===== src/rtl/psec5_ch_readout_master.sv =====
// PSEC5 channel readout master: snapshot strobe, 56-bit serial shift-out and result latch.
// Optional frame padding check enabled by defining PSEC5_RDO_FRAME_CHECK_EN (adds FRAME_ERR).
module psec5_ch_readout_master #(
    parameter int unsigned SCLK_DIV       = 4,
    parameter int unsigned INST_PULSE_LEN = 2,
    parameter int unsigned SETTLE_CYCLES  = 8
) (
    input  logic       FCLK,
    input  logic       RSTB,
    input  logic       START,
    input  logic       ABORT,
    output logic       BUSY,
    output logic       DONE,
    output logic       INST_READOUT,
    output logic       SPI_CLK,
    output logic [2:0] SELECT_REG,
    input  logic       CNT_SER,
    output logic [9:0] CA,
    output logic [9:0] CB,
    output logic [9:0] CC,
    output logic [9:0] CD,
    output logic [9:0] CE,
    output logic [2:0] TRIG_CNT
`ifdef PSEC5_RDO_FRAME_CHECK_EN
    ,
    output logic       FRAME_ERR
`endif
);

    localparam int unsigned CNT_W    = 16;
    localparam int unsigned BIT_W    = 6;
    localparam int unsigned LAST_BIT = 55;
`ifdef PSEC5_RDO_FRAME_CHECK_EN
    localparam int unsigned SHREG_W  = 56;
`else
    // Padding bits fall off the top of the register when they are never checked.
    localparam int unsigned SHREG_W  = 53;
`endif

    localparam logic [CNT_W-1:0] ARM_LAST    = CNT_W'(INST_PULSE_LEN - 1);
    localparam logic [CNT_W-1:0] SETTLE_LAST = CNT_W'(SETTLE_CYCLES - 1);
    localparam logic [CNT_W-1:0] HALF_LAST   = CNT_W'(SCLK_DIV - 1);
    localparam logic [BIT_W-1:0] BIT_LAST    = BIT_W'(LAST_BIT);

    typedef enum logic [2:0] {
        ST_IDLE,
        ST_ARM,
        ST_SETTLE,
        ST_SHIFT_HI,
        ST_SHIFT_LO,
        ST_LATCH
    } state_t;

    state_t               state_q, state_d;
    logic [CNT_W-1:0]     cnt_q, cnt_d;
    logic [BIT_W-1:0]     bitidx_q, bitidx_d, bitidx_inc;
    logic [2:0]           sel_d;
    logic                 abort_pend_q, abort_pend_d;
    logic [SHREG_W-1:0]   shreg_q, shreg_d;
    logic                 ser_meta_q, ser_sync_q;
    logic                 busy_d, done_d, inst_d, sclk_d;
    logic [9:0]           ca_d, cb_d, cc_d, cd_d, ce_d;
    logic [2:0]           trig_d;
`ifdef PSEC5_RDO_FRAME_CHECK_EN
    logic                 ferr_d;
`endif

    assign bitidx_inc = bitidx_q + BIT_W'(1);

    // Next-state, datapath and registered-output values
    always_comb begin
        state_d      = state_q;
        cnt_d        = cnt_q;
        bitidx_d     = bitidx_q;
        sel_d        = SELECT_REG;
        abort_pend_d = abort_pend_q;
        shreg_d      = shreg_q;
        ca_d         = CA;
        cb_d         = CB;
        cc_d         = CC;
        cd_d         = CD;
        ce_d         = CE;
        trig_d       = TRIG_CNT;
        done_d       = 1'b0;
`ifdef PSEC5_RDO_FRAME_CHECK_EN
        ferr_d       = FRAME_ERR;
`endif

        case (state_q)
            ST_IDLE: begin
                if (START && !ABORT) begin
                    state_d      = ST_ARM;
                    cnt_d        = '0;
                    bitidx_d     = '0;
                    abort_pend_d = 1'b0;
                end
            end
            ST_ARM: begin
                if (ABORT) begin
                    state_d = ST_IDLE;
                end else if (cnt_q == ARM_LAST) begin
                    state_d = ST_SETTLE;
                    cnt_d   = '0;
                end else begin
                    cnt_d = cnt_q + CNT_W'(1);
                end
            end
            ST_SETTLE: begin
                if (ABORT) begin
                    state_d = ST_IDLE;
                end else if (cnt_q == SETTLE_LAST) begin
                    state_d = ST_SHIFT_HI;
                    cnt_d   = '0;
                end else begin
                    cnt_d = cnt_q + CNT_W'(1);
                end
            end
            ST_SHIFT_HI: begin
                abort_pend_d = abort_pend_q | ABORT;
                if (cnt_q == HALF_LAST) begin
                    state_d = ST_SHIFT_LO;
                    cnt_d   = '0;
                    // Byte select moves a full low phase ahead of the next rise
                    if ((bitidx_q[2:0] == 3'd7) && (bitidx_q != BIT_LAST)) begin
                        sel_d = bitidx_inc[5:3];
                    end
                end else begin
                    cnt_d = cnt_q + CNT_W'(1);
                end
            end
            ST_SHIFT_LO: begin
                abort_pend_d = abort_pend_q | ABORT;
                if (cnt_q == HALF_LAST) begin
                    cnt_d   = '0;
                    shreg_d = {shreg_q[SHREG_W-2:0], ser_sync_q};
                    if (bitidx_q == BIT_LAST) begin
                        state_d = ST_LATCH;
                    end else if ((bitidx_q[2:0] == 3'd7) && (abort_pend_q || ABORT)) begin
                        // Abort only on a group boundary so the channel's bit counter stays aligned
                        state_d = ST_IDLE;
                    end else begin
                        bitidx_d = bitidx_inc;
                        state_d  = ST_SHIFT_HI;
                    end
                end else begin
                    cnt_d = cnt_q + CNT_W'(1);
                end
            end
            ST_LATCH: begin
                ca_d    = shreg_q[9:0];
                cb_d    = shreg_q[19:10];
                cc_d    = shreg_q[29:20];
                cd_d    = shreg_q[39:30];
                ce_d    = shreg_q[49:40];
                trig_d  = shreg_q[52:50];
                done_d  = 1'b1;
`ifdef PSEC5_RDO_FRAME_CHECK_EN
                ferr_d  = |shreg_q[55:53];
`endif
                state_d = ST_IDLE;
            end
            default: begin
                state_d = ST_IDLE;
            end
        endcase

        if (state_d == ST_IDLE) begin
            sel_d = '0;
        end
        busy_d = (state_d != ST_IDLE);
        inst_d = (state_d == ST_ARM);
        sclk_d = (state_d == ST_SHIFT_HI);
    end

    // State, datapath and output registers
    always_ff @(posedge FCLK or negedge RSTB) begin
        if (!RSTB) begin
            state_q      <= ST_IDLE;
            cnt_q        <= '0;
            bitidx_q     <= '0;
            abort_pend_q <= 1'b0;
            shreg_q      <= '0;
            ser_meta_q   <= 1'b0;
            ser_sync_q   <= 1'b0;
            BUSY         <= 1'b0;
            DONE         <= 1'b0;
            INST_READOUT <= 1'b0;
            SPI_CLK      <= 1'b0;
            SELECT_REG   <= '0;
            CA           <= '0;
            CB           <= '0;
            CC           <= '0;
            CD           <= '0;
            CE           <= '0;
            TRIG_CNT     <= '0;
`ifdef PSEC5_RDO_FRAME_CHECK_EN
            FRAME_ERR    <= 1'b0;
`endif
        end else begin
            state_q      <= state_d;
            cnt_q        <= cnt_d;
            bitidx_q     <= bitidx_d;
            abort_pend_q <= abort_pend_d;
            shreg_q      <= shreg_d;
            ser_meta_q   <= CNT_SER;
            ser_sync_q   <= ser_meta_q;
            BUSY         <= busy_d;
            DONE         <= done_d;
            INST_READOUT <= inst_d;
            SPI_CLK      <= sclk_d;
            SELECT_REG   <= sel_d;
            CA           <= ca_d;
            CB           <= cb_d;
            CC           <= cc_d;
            CD           <= cd_d;
            CE           <= ce_d;
            TRIG_CNT     <= trig_d;
`ifdef PSEC5_RDO_FRAME_CHECK_EN
            FRAME_ERR    <= ferr_d;
`endif
        end
    end

endmodule


===== config.mk =====
export PLATFORM = asap7
export DESIGN_NAME = psec5_ch_readout_master
export DESIGN_NICKNAME = d
export VERILOG_FILES = /design/src/rtl/psec5_ch_readout_master.sv
export SDC_FILE = /design/constraint.sdc
export NUM_CORES = 1
export LEC_CHECK = 0
export BUFFER_PORTS_ARGS = -buffer_cell BUFx2_ASAP7_75t_R
export CELL_PAD_IN_SITES_DETAIL_PLACEMENT = 1
export CELL_PAD_IN_SITES_GLOBAL_PLACEMENT = 1
export CORE_MARGIN = 1
export CORE_UTILIZATION = 53
export CORNER = BC
export DETAILED_ROUTE_END_ITERATION = 10
export PLACE_DENSITY_LB_ADDON = 0.15
export SYNTH_ARGS = -nofsm -noshare
export SYNTH_HDL_FRONTEND = slang
export SYNTH_SLANG_ARGS = --single-unit

===== constraint.sdc =====
# times in ps, capacitances in fF
create_clock -name FCLK -period 390 [get_ports FCLK]
set_clock_uncertainty 20 [all_clocks]
set_input_delay 58.5 -clock FCLK [delete_from_list [all_inputs] [get_ports FCLK]]
set_output_delay 58.5 -clock FCLK [all_outputs]
set_load 5 [all_outputs]

==> results of run 1 <==
[where the power goes]
group,internal (mW),total [mW],leakage (nW),switching (mW)
registers,0.515,0.575,14.2,0.0596
logic,0.214,0.548,36.2,0.334
clock network,0.338,0.542,4.63,0.204
[metal layers]
metal  vias to the layer above  global-route usage (%)  share of wire (%)
M5                           0                    2.36                2.4
M3                         251                    19.7                 54
M2                        3510                    20.4                 37
M7                           -                       0                  0
M1                        2245                       -                  -
M6                           0                       0                  0
M4                          53                    3.08                7.0
[worst max-delay path: stages, from the launching register on]
cell,delay (ps)
DFFASRHQNx1,56
NAND2x1,26
NOR2x1,40
NAND2x2,61
BUFx6f,36
AOI21x1,10
[registers in the layout, indices dropped and copies added (netlist names), 3 cells and up]
register / flops
CA: 10
shreg_q: 53
CB: 10
CD: 10
state_q: 3
CC: 10
TRIG_CNT: 3
CE: 10
SELECT_REG: 3
bitidx_q: 6
cnt_q: 16
[worst max path at each step]
stage                               startpoint  depth (start not counted)                 endpoint
final                     state_q[1]$_DFF_PN0_                          5  shreg_q[36]$_DFFE_PN0P_
after global routing      state_q[1]$_DFF_PN0_                          5  shreg_q[32]$_DFFE_PN0P_
after detailed placement                 ABORT                          7     cnt_q[7]$_DFFE_PN0P_
after floorplan           cnt_q[3]$_DFFE_PN0P_                          5    cnt_q[15]$_DFFE_PN0P_
after global placement                   ABORT                          7     cnt_q[7]$_DFFE_PN0P_
after CTS                 state_q[1]$_DFF_PN0_                          5  shreg_q[43]$_DFFE_PN0P_
[cell type report]
| cell class | count | area (um2) | share of cell area (%) |
|---|---|---|---|
| multi-input combinational | 348 | 35.1 | 31.3 |
| timing repair buffer | 77 | 5.99 | 5.35 |
| clock buffer | 27 | 4.78 | 4.27 |
| tap | 98 | 2.86 | 2.55 |
| sequential | 141 | 53.5 | 47.7 |
| inverter | 77 | 3.37 | 3.01 |
| tie | 141 | 6.17 | 5.50 |
| clock inverter | 4 | 0.306 | 0.273 |
[logic make-up after synthesis]
logic type / count (synthesis) / synth area share, %
flip-flops: 141 / 56.6
AO/OA/AOI/OAI: 145 / 16.8
XOR/XNOR: 9 / 1.53
other: 1 / 0.0463
buffers and inverters: 110 / 6.24
AND/OR/NAND/NOR: 194 / 18.8
[cells in the final DEF, fill, tap and decap left out, types with 11 or more instances in the layout]
cell | synthesis | final
DFFASRHQNx1 | 141 | 141
TIEHIx1 | 1 | 141
INVx1 | 77 | 77
BUFx2 | 29 | 72
AND3x1 | 69 | 68
NAND2x1 | 65 | 64
OA21x2 | 59 | 59
AOI21x1 | 55 | 55
AO21x1 | 16 | 16
BUFx10 | 0 | 16
AND2x2 | 13 | 13
OR3x1 | 11 | 11
[per-stage QoR]
step / hold slack [ps] / utilization (%)
6_report: 5.79 / 63.7
5_1_grt: 1.70 / 63.7
4_1_cts: 6.64 / 63.7
3_5_place_dp: 15.2 / 60.7
3_3_place_gp: 14.1 / 60.7
2_1_floorplan: 10.8 / -
[repair_timing]
action,4_1_cts,5_1_grt
setup buffers,0,0
hold buffers,4,0
endpoints found under the hold margin,3,0
gates resized for setup,0,0
==> results.json, run 1 <==
{
  "drive_gt1_share_pct": 25.5,
  "yosysTopAreaCellShare_pct": 56.6,
  "rows": 49,
  "routedWlPerCell_um": 1.88,
  "outcome": "finished clean",
  "yosysTopAreaCell": "DFFASRHQNx1",
  "die_area_um2": 236,
  "stdcell_count": 913,
  "worstMarginPinSlew_ps": 171,
  "syn_inst": 600,
  "vias": 6059,
  "synth-seq-cells": 141,
  "wl_m4_um": 120,
  "dp_cells": 878,
  "setup_slack_ps": 119,
  "clkLatencyLatePin_ps": 64,
  "final_nets": 808,
  "ys_types": 31,
  "grt_pass1_vias": 5907,
  "drc": 0,
  "power.density_nw_per_um2": 14900,
  "chipHeight_um": 15.3,
  "cts_tree": "done",
  "cts_root_buf": "BUFx4",
  "crit_fanout": 22,
  "yosysMostFrequentCell": "DFFASRHQNx1",
  "final_antenna_net_count": 0,
  "synth_area_um2": 94.4,
  "setup_violations": 0,
  "die_x_um": 15.3,
  "relSlewSlack_pct": 46.6,
  "dp_hpwl_um": 1200,
  "wl_m2_um": 629,
  "r2r-start": "state_q[1]$_DFF_PN0_",
  "synthToLayoutAreaGrowth_pct": 18.7,
  "reg2regPathDepth": 5,
  "drt-total-wl_um": 1710,
  "grt_start_max_net_pins": 66,
  "hold_violations": 0,
  "port-buffer-count": 64,
  "finalCritPeriodShare_pct": 69.6,
  "start_util_pct": 53.7,
  "place_area_um2": 107,
  "ys_async_sr_fraction_pct": 100,
  "drv_cap": 0,
  "p_leak_nw": 55.0,
  "slew_violations": 0,
  "synthFlopType": "DFFASRHQNx1",
  "track_usage_pct": 9.30,
  "r2r_end": "shreg_q[36]$_DFFE_PN0P_",
  "setup-tns-final_ps": 0,
  "crit_required_ps": 423,
  "core_um2": 176,
  "critPathArrivalTime_ps": 305,
  "drt_iter0_markers": 243,
  "path_class": "register to register",
  "crit_path_end_kind": "register",
  "power_mw": 1.66,
  "rsz0062_at_grt": "no",
  "fmax_ghz": 3.68,
  "synth_area_per_cell_um2": 0.157,
  "ioPinCount": 65,
  "vias_per_cell": 6.64,
  "synth_commonest_cells": "DFFASRHQNx1, INVx1, AND3x1",
  "fin_area_um2": 112,
  "nFillCells": 1252,
  "cts_buffers": 17,
  "ys_seq_area_share_pct": 56.6,
  "routed-wl-m3_um": 922,
  "clock_path_buffers": 2,
  "path_clk_slew_ps": 11,
  "ys_warn_count": 1,
  "r2r_slack_ps": 119,
  "fin_crit_ps": 271,
  "clkSinkCount": 141,
  "antennaDiodeCount": 0,
  "gr-total-overflow": 0,
  "start_kind": "register",
  "ctsHtreeMaxLevel": 4,
  "hp-class": "input port to async pin",
  "dr.pass1.iters": 4,
  "post-place-ws_ps": 129,
  "grt_pass1_wl_um": 2820,
  "ys_top_cells_by_area": "DFFASRHQNx1, AOI21x1, AND3x1, OA21x2, NAND2x1",
  "place.gp.congestion": 0.532,
  "ir_worst_vdd_v": 0.00396
}
(Power assumes the default switching activity.)
==> run 2, diff against run 1 <==
ABC_AREA = 1   (was default)
CORE_UTILIZATION = 44   (was 53)
clock period = 217 ps   (was 390 ps; I/O delays follow)
==> run 2 against run 1 <==
- combinational power grew 39%
- largest cell class unchanged
- die area rose by 25%
- sequential cell count is the same
- fmax grew 20%
- sequential share of layout area decreased by 8.0 points
- highest routed layer unchanged
- cell count up 23%
- critical path type unchanged
- hold slack got worse by 0.85 ps
- the flow now finishes with violations (setup timing)
- clock power rose by 88%
==> results.json, run 2 <==
{
  "outcome": "finished with violations",
  "violations": "setup timing",
  "ys_async_sr_fraction_pct": 100,
  "p_leak_nw": 76.6,
  "crit_path_end_kind": "register",
  "fin_area_um2": 134,
  "combPwrFrac_pct": 31.8,
  "rows": 55,
  "synth_area_um2": 101,
  "syn_inst": 677,
  "final_antenna_net_count": 0,
  "fmax_ghz": 4.40,
  "power.density_nw_per_um2": 17800,
  "hold_violations": 0,
  "chipHeight_um": 17.1,
  "grtUsagem2_pct": 18.8,
  "seq_power_share_pct": 25.7,
  "top_regs": "shreg_q x53, cnt_q x16",
  "path_class": "register to register",
  "slew_violations": 0,
  "holdWs_ps": 4.94,
  "fin_crit_ps": 227,
  "intPower_mw": 1.50,
  "rsz0062_at_grt": "yes",
  "clkSinkCount": 141,
  "layout_common_cells": "DFFASRHQNx1, TIEHIx1, INVx1",
  "yosysMostFrequentCell": "DFFASRHQNx1",
  "ir_worst_vdd_v": 0.00858,
  "crit_required_ps": 252,
  "largest_reg_flops": 53,
  "place_area_um2": 120,
  "hp-class": "input port to async pin",
  "port-buffer-count": 64,
  "synthFlopType": "DFFASRHQNx1",
  "synth_commonest_cells": "DFFASRHQNx1, INVx1, NOR2x1",
  "p_sw_share_pct": 37.2,
  "dp_hpwl_um": 1410,
  "grt_start_max_net_pins": 42,
  "antennaDiodeCount": 0,
  "drive_gt1_share_pct": 30.9,
  "top_usage_layer": "M2",
  "ys_warn_count": 1,
  "die_x_um": 17.1,
  "relSlewSlack_pct": 62.3,
  "vias": 6835,
  "ys_types": 29,
  "power_mw": 2.39,
  "gr-total-overflow": 0,
  "clock_path_buffers": 2,
  "core_um2": 224,
  "cts_buffers": 17,
  "synth_area_per_cell_um2": 0.149,
  "synth-seq-cells": 141,
  "routedWlPerCell_um": 1.87,
  "crit_fanout": 7,
  "place.gp.congestion": 0.550,
  "top_register": "shreg_q",
  "slowest_stage": "DFFASRHQNx1",
  "ioPinCount": 65,
  "critPathArrivalTime_ps": 262,
  "yosysTopAreaCell": "DFFASRHQNx1",
  "power_frac_clock_pct": 42.5,
  "drt_iter0_markers": 141,
  "ys_top_cells_by_area": "DFFASRHQNx1, NOR2x1, AO21x1, INVx1, OAI21x1",
  "grt_pass1_vias": 6710,
  "die_area_um2": 293,
  "crit_family": "simple AND/OR/NAND/NOR gates",
  "clkLatencyLatePin_ps": 62,
  "drt-total-wl_um": 2110,
  "crit_chain": "AND2x2 > AO21x1 > AOI21x1 > BUFx6f > NAND2x2 > INVx2 > AND3x2 > NOR3x2",
  "worstMarginPinSlew_ps": 121,
  "grt_pass1_wl_um": 3280,
  "cts_tree": "done",
  "ctsHtreeMaxLevel": 4,
  "ys_seq_area_share_pct": 53.1,
  "setup_slack_ps": -10.1,
  "final_nets": 1008,
  "cts_root_buf": "BUFx4",
  "power_switching_mw": 0.890,
  "setup_violations": 85,
  "nFillCells": 1589,
  "finalCritPeriodShare_pct": 105,
  "path_clk_slew_ps": 12,
  "drv_cap": 0,
  "vias_per_cell": 6.07,
  "start_kind": "register",
  "yosysTopAreaCellShare_pct": 53.1,
  "cp_num_buf_inv": 2,
  "start_util_pct": 45.0,
  "synthToLayoutAreaGrowth_pct": 33.6,
  "use_m3_pct": 18.5,
  "drc": 0,
  "track_usage_pct": 8.45,
  "cpPeakStageDelay_ps": 59,
  "dr.pass1.iters": 4,
  "post-place-ws_ps": -10.0,
  "m4_usage_pct": 1.81
}
[run 2: cell families (layout without fill, tap and decap cells)]
family,count (synthesis),in the layout,share of synthesized area (%)
flops,141,141,53.1
compound gates,172,172,16.7
simple gates,203,203,21.2
buf+inv,153,352,7.80
xor+xnor,7,7,1.11
other cells,1,141,0.0434
[run 2: repair_timing]
| action | CTS | global route |
|---|---|---|
| resized for setup | 16 | 63 |
| hold endpoints to repair | 68 | 0 |
| pin swaps | 26 | 38 |
| setup buffers | 12 | 24 |
| gates cloned | 0 | 7 |
| hold buffers | 12 | 0 |
| setup endpoints to repair | 55 | 116 |
[run 2: worst reg2reg max path: cells and delay by family (launching register included)]
kind                   cells  stage delay, ps
AO/OA/AOI/OAI              2              35
flip-flops                 1              59
AND/OR/NAND/NOR            4              74
buffers and inverters      2              32
[run 2: final timing paths]
kind / startpoint / endpoint / slack (ps) / cells past startpoint
max in group asynchronous: RSTB / state_q[0]$_DFF_PN0_ / 116 / 5
min in group FCLK: START / abort_pend_q$_DFFE_PN0P_ / 8 / 4
worst max register to register: state_q[1]$_DFF_PN0_ / cnt_q[9]$_DFFE_PN0P_ / -10 / 8
worst max-delay path: state_q[1]$_DFF_PN0_ / cnt_q[9]$_DFFE_PN0P_ / -10 / 8
worst min-delay path: RSTB / CE[1]$_DFFE_PN0P_ / 5 / 5
worst min register to register: ser_meta_q$_DFF_PN0_ / ser_sync_q$_DFF_PN0_ / 9 / 1
[run 2: final cells by class]
| cell class | count | area [um2] | share of cell area (%) |
|---|---|---|---|
| tap | 110 | 3.21 | 2.39 |
| clock inverter | 10 | 0.904 | 0.672 |
| tie | 141 | 6.17 | 4.59 |
| multi-input combinational | 382 | 41.3 | 30.7 |
| sequential | 141 | 53.5 | 39.7 |
| inverter | 128 | 5.86 | 4.36 |
| clock buffer | 22 | 4.42 | 3.28 |
| timing repair buffer | 192 | 19.2 | 14.3 |
[run 2: layer usage]
layer / wire, um / part of all wire [%] / vias up
M7: 0 / 0 / -
M6: 0 / 0 / 0
M5: 39 / 1.8 / 0
M4: 117 / 5.5 / 51
M3: 1150 / 54 / 252
M2: 805 / 38 / 3940
M1: - / - / 2592
[run 2: power groups by stage]
stage,logic [mW],clock network [mW],registers (mW)
after global routing,0.792,1.06,0.615
after CTS,0.693,1.03,0.615
after detailed placement,0.638,0,0.627
final,0.761,1.02,0.614
after floorplan,0.446,0,0.631
after global placement,0.632,0,0.626
[run 2: metrics by stage]
stage | TNS (ps) | cells | util, %
after floorplan | -627 | 817 | -
after global placement | -92.3 | 1040 | 53.6
after detailed placement | -291 | 1040 | 53.6
after CTS | -117 | 1096 | 57.3
after global routing | -934 | 1126 | 60.1
final | -449 | 1126 | 60.1
==> run 3, diff against run 2 <==
CELL_PAD_IN_SITES_DETAIL_PLACEMENT = default   (was 1)
CELL_PAD_IN_SITES_GLOBAL_PLACEMENT = default   (was 1)
CORE_UTILIZATION = 54   (was 44)
==> run 3 against run 2 <==
- the run still ends with setup timing unresolved
- core utilization is 12 points higher
- cell count fell by 1.9%
- register-to-register slack improved by 3 ps
- die area fell by 16%
- combinational power shrank 5.3%
- sequential power hardly changed
- non-clock buffer count fell by 9
- first-iteration DRC count shrank 29%
- final area is 1.6% lower
- clock power about the same
- highest routed layer unchanged
==> results.json, run 3 (synthesis results as in run 2) <==
{
  "outcome": "finished with violations",
  "violations": "setup timing",
  "fin_crit_ps": 224,
  "cts_tree": "done",
  "crit_required_ps": 243,
  "cpPeakStageDelay_ps": 44,
  "cp_num_buf_inv": 1,
  "drc": 0,
  "crit_path_end_kind": "register",
  "crit_top_cell": "NAND2x2",
  "track_usage_pct": 9.30,
  "cts_root_buf": "BUFx4",
  "routedWlPerCell_um": 1.67,
  "antennaDiodeCount": 0,
  "power_frac_clock_pct": 43.3,
  "drt_iter0_markers": 100,
  "seq_power_share_pct": 26.0,
  "clock_path_buffers": 2,
  "die_area_um2": 245,
  "setup_slack_ps": -7.47,
  "multi_input_area_um2": 40.8,
  "grt_start_max_net_pins": 40,
  "start_kind": "register",
  "setup_violations": 89,
  "clkSinkCount": 141,
  "port-buffer-count": 64,
  "fin_area_um2": 132,
  "cts_buffers": 17,
  "top_register": "shreg_q",
  "combPwrFrac_pct": 30.7,
  "slowest_stage": "DFFASRHQNx1",
  "vias": 6676,
  "place_area_um2": 119,
  "clkLatencyLatePin_ps": 62,
  "relSlewSlack_pct": 67.7,
  "final_antenna_net_count": 0,
  "drv_cap": 0,
  "grt_pass1_vias": 6467,
  "path_clk_slew_ps": 11,
  "hold_violations": 0,
  "hp-class": "input port to async pin",
  "synthToLayoutAreaGrowth_pct": 31.5,
  "seqCellArea_um2": 53.5,
  "fmax_ghz": 4.46,
  "worstMarginPinSlew_ps": 103,
  "rows": 50,
  "ioPinCount": 65,
  "power_switching_mw": 0.818,
  "crit_chain": "NAND2x1 > NOR2x1 > NAND2x2 > NOR3x2 > NAND2x2 > BUFx4 > AO21x1",
  "startpoint": "cnt_q[13]$_DFFE_PN0P_",
  "power_mw": 2.35,
  "crit_fanout": 11,
  "crit_family": "simple AND/OR/NAND/NOR gates",
  "ir_worst_vdd_v": 0.00805,
  "place.gp.congestion": 0.550,
  "start_util_pct": 54.8,
  "finalCritPeriodShare_pct": 103,
  "power.density_nw_per_um2": 17800,
  "gr-total-overflow": 0,
  "die_x_um": 15.7,
  "final_nets": 999,
  "drt-total-wl_um": 1840,
  "dr.pass1.iters": 4,
  "path_class": "register to register",
  "r2r-start": "cnt_q[13]$_DFFE_PN0P_",
  "largest_reg_flops": 53,
  "top_regs": "shreg_q x53, cnt_q x16",
  "grt_pass1_wl_um": 3000,
  "dp_hpwl_um": 1280,
  "core_um2": 184,
  "critPathArrivalTime_ps": 250,
  "intPower_mw": 1.53,
  "layout_common_cells": "DFFASRHQNx1, TIEHIx1, INVx1",
  "drive_gt1_share_pct": 29.7,
  "ctsHtreeMaxLevel": 4,
  "slew_violations": 0,
  "p_leak_nw": 74.7,
  "chipHeight_um": 15.7,
  "rsz0062_at_grt": "yes",
  "p_sw_share_pct": 34.8,
  "vias_per_cell": 6.04,
  "nFillCells": 889
}
[run 3: changes by cell type in the layout (fill, tap and decap cells not counted), moves of 3 or more]
cell | before | now
BUFx3 | 80 | 73
INVx5 | 4 | 0
BUFx8 | 2 | 5
INVx4 | 7 | 4
NOR2x1 | 98 | 101
NOR2x2 | 25 | 22
[run 3: timing repair]
item,4_1_cts,5_1_grt
hold buffers,12,0
hold endpoints to repair,54,0
setup endpoints to repair,59,133
setup buffers,7,21
cloned,0,5
gates resized for setup,28,49
pin swaps,31,31
[run 3: final cells by class]
type / instances / share of cell area (%)
Tap cell: 100 / 2.20
Timing Repair Buffer: 183 / 13.5
Multi-Input combinational cell: 382 / 30.8
Clock inverter: 3 / 0.187
Clock buffer: 27 / 3.84
Sequential cell: 141 / 40.4
Tie cell: 141 / 4.66
Inverter: 128 / 4.45
[run 3: routing by layer]
layer / wire length, um / track usage, % / vias up
M7: 0 / 0 / -
M6: 0 / 0 / 0
M5: 40 / 2.23 / 0
M4: 156 / 2.67 / 53
M3: 996 / 20.1 / 334
M2: 647 / 20.2 / 3715
M1: - / - / 2574
[run 3: power groups by stage]
| stage | clock, mW | sequential [mW] | combinational, mW |
|---|---|---|---|
| after global routing | 1.06 | 0.613 | 0.753 |
| after global placement | 0 | 0.622 | 0.650 |
| after floorplan | 0 | 0.631 | 0.446 |
| after detailed placement | 0 | 0.622 | 0.655 |
| after CTS | 1.03 | 0.612 | 0.702 |
| final | 1.02 | 0.612 | 0.721 |
[run 3: stage by stage]
stage	worst slack (ps)	hold slack (ps)	TNS, ps	utilization [%]	std cells
global placement	-3.48	11.5	-18.4	65.0	1030
finish	-7.47	3.09	-280	72.1	1105
global route	-12.8	1.15	-800	72.1	1105
floorplan	-21.3	-4.35	-627	-	817
detailed placement	-6.90	11.6	-67.2	65.0	1030
CTS	-6.62	1.88	-96.4	69.5	1079
[run 3: worst paths after layout]
kind / endpoint / slack [ps] / cells after the start
worst max-delay path: shreg_q[33]$_DFFE_PN0P_ / -7 / 7
worst min-delay path: CE[6]$_DFFE_PN0P_ / 3 / 5
worst max register to register: shreg_q[33]$_DFFE_PN0P_ / -7 / 7
worst min register to register: ser_sync_q$_DFF_PN0_ / 12 / 1
max in group asynchronous: cnt_q[8]$_DFFE_PN0P_ / 128 / 5
min in group FCLK: state_q[0]$_DFF_PN0_ / 3 / 6
[run 3: worst register-to-register path, stage delays in order (launching register included)]
cell and delay [ps]:
DFFASRHQNx1 44, NAND2x1 15, NOR2x1 15, NAND2x2 20
NOR3x2 17, NAND2x2 24, BUFx4 36, AO21x1 18
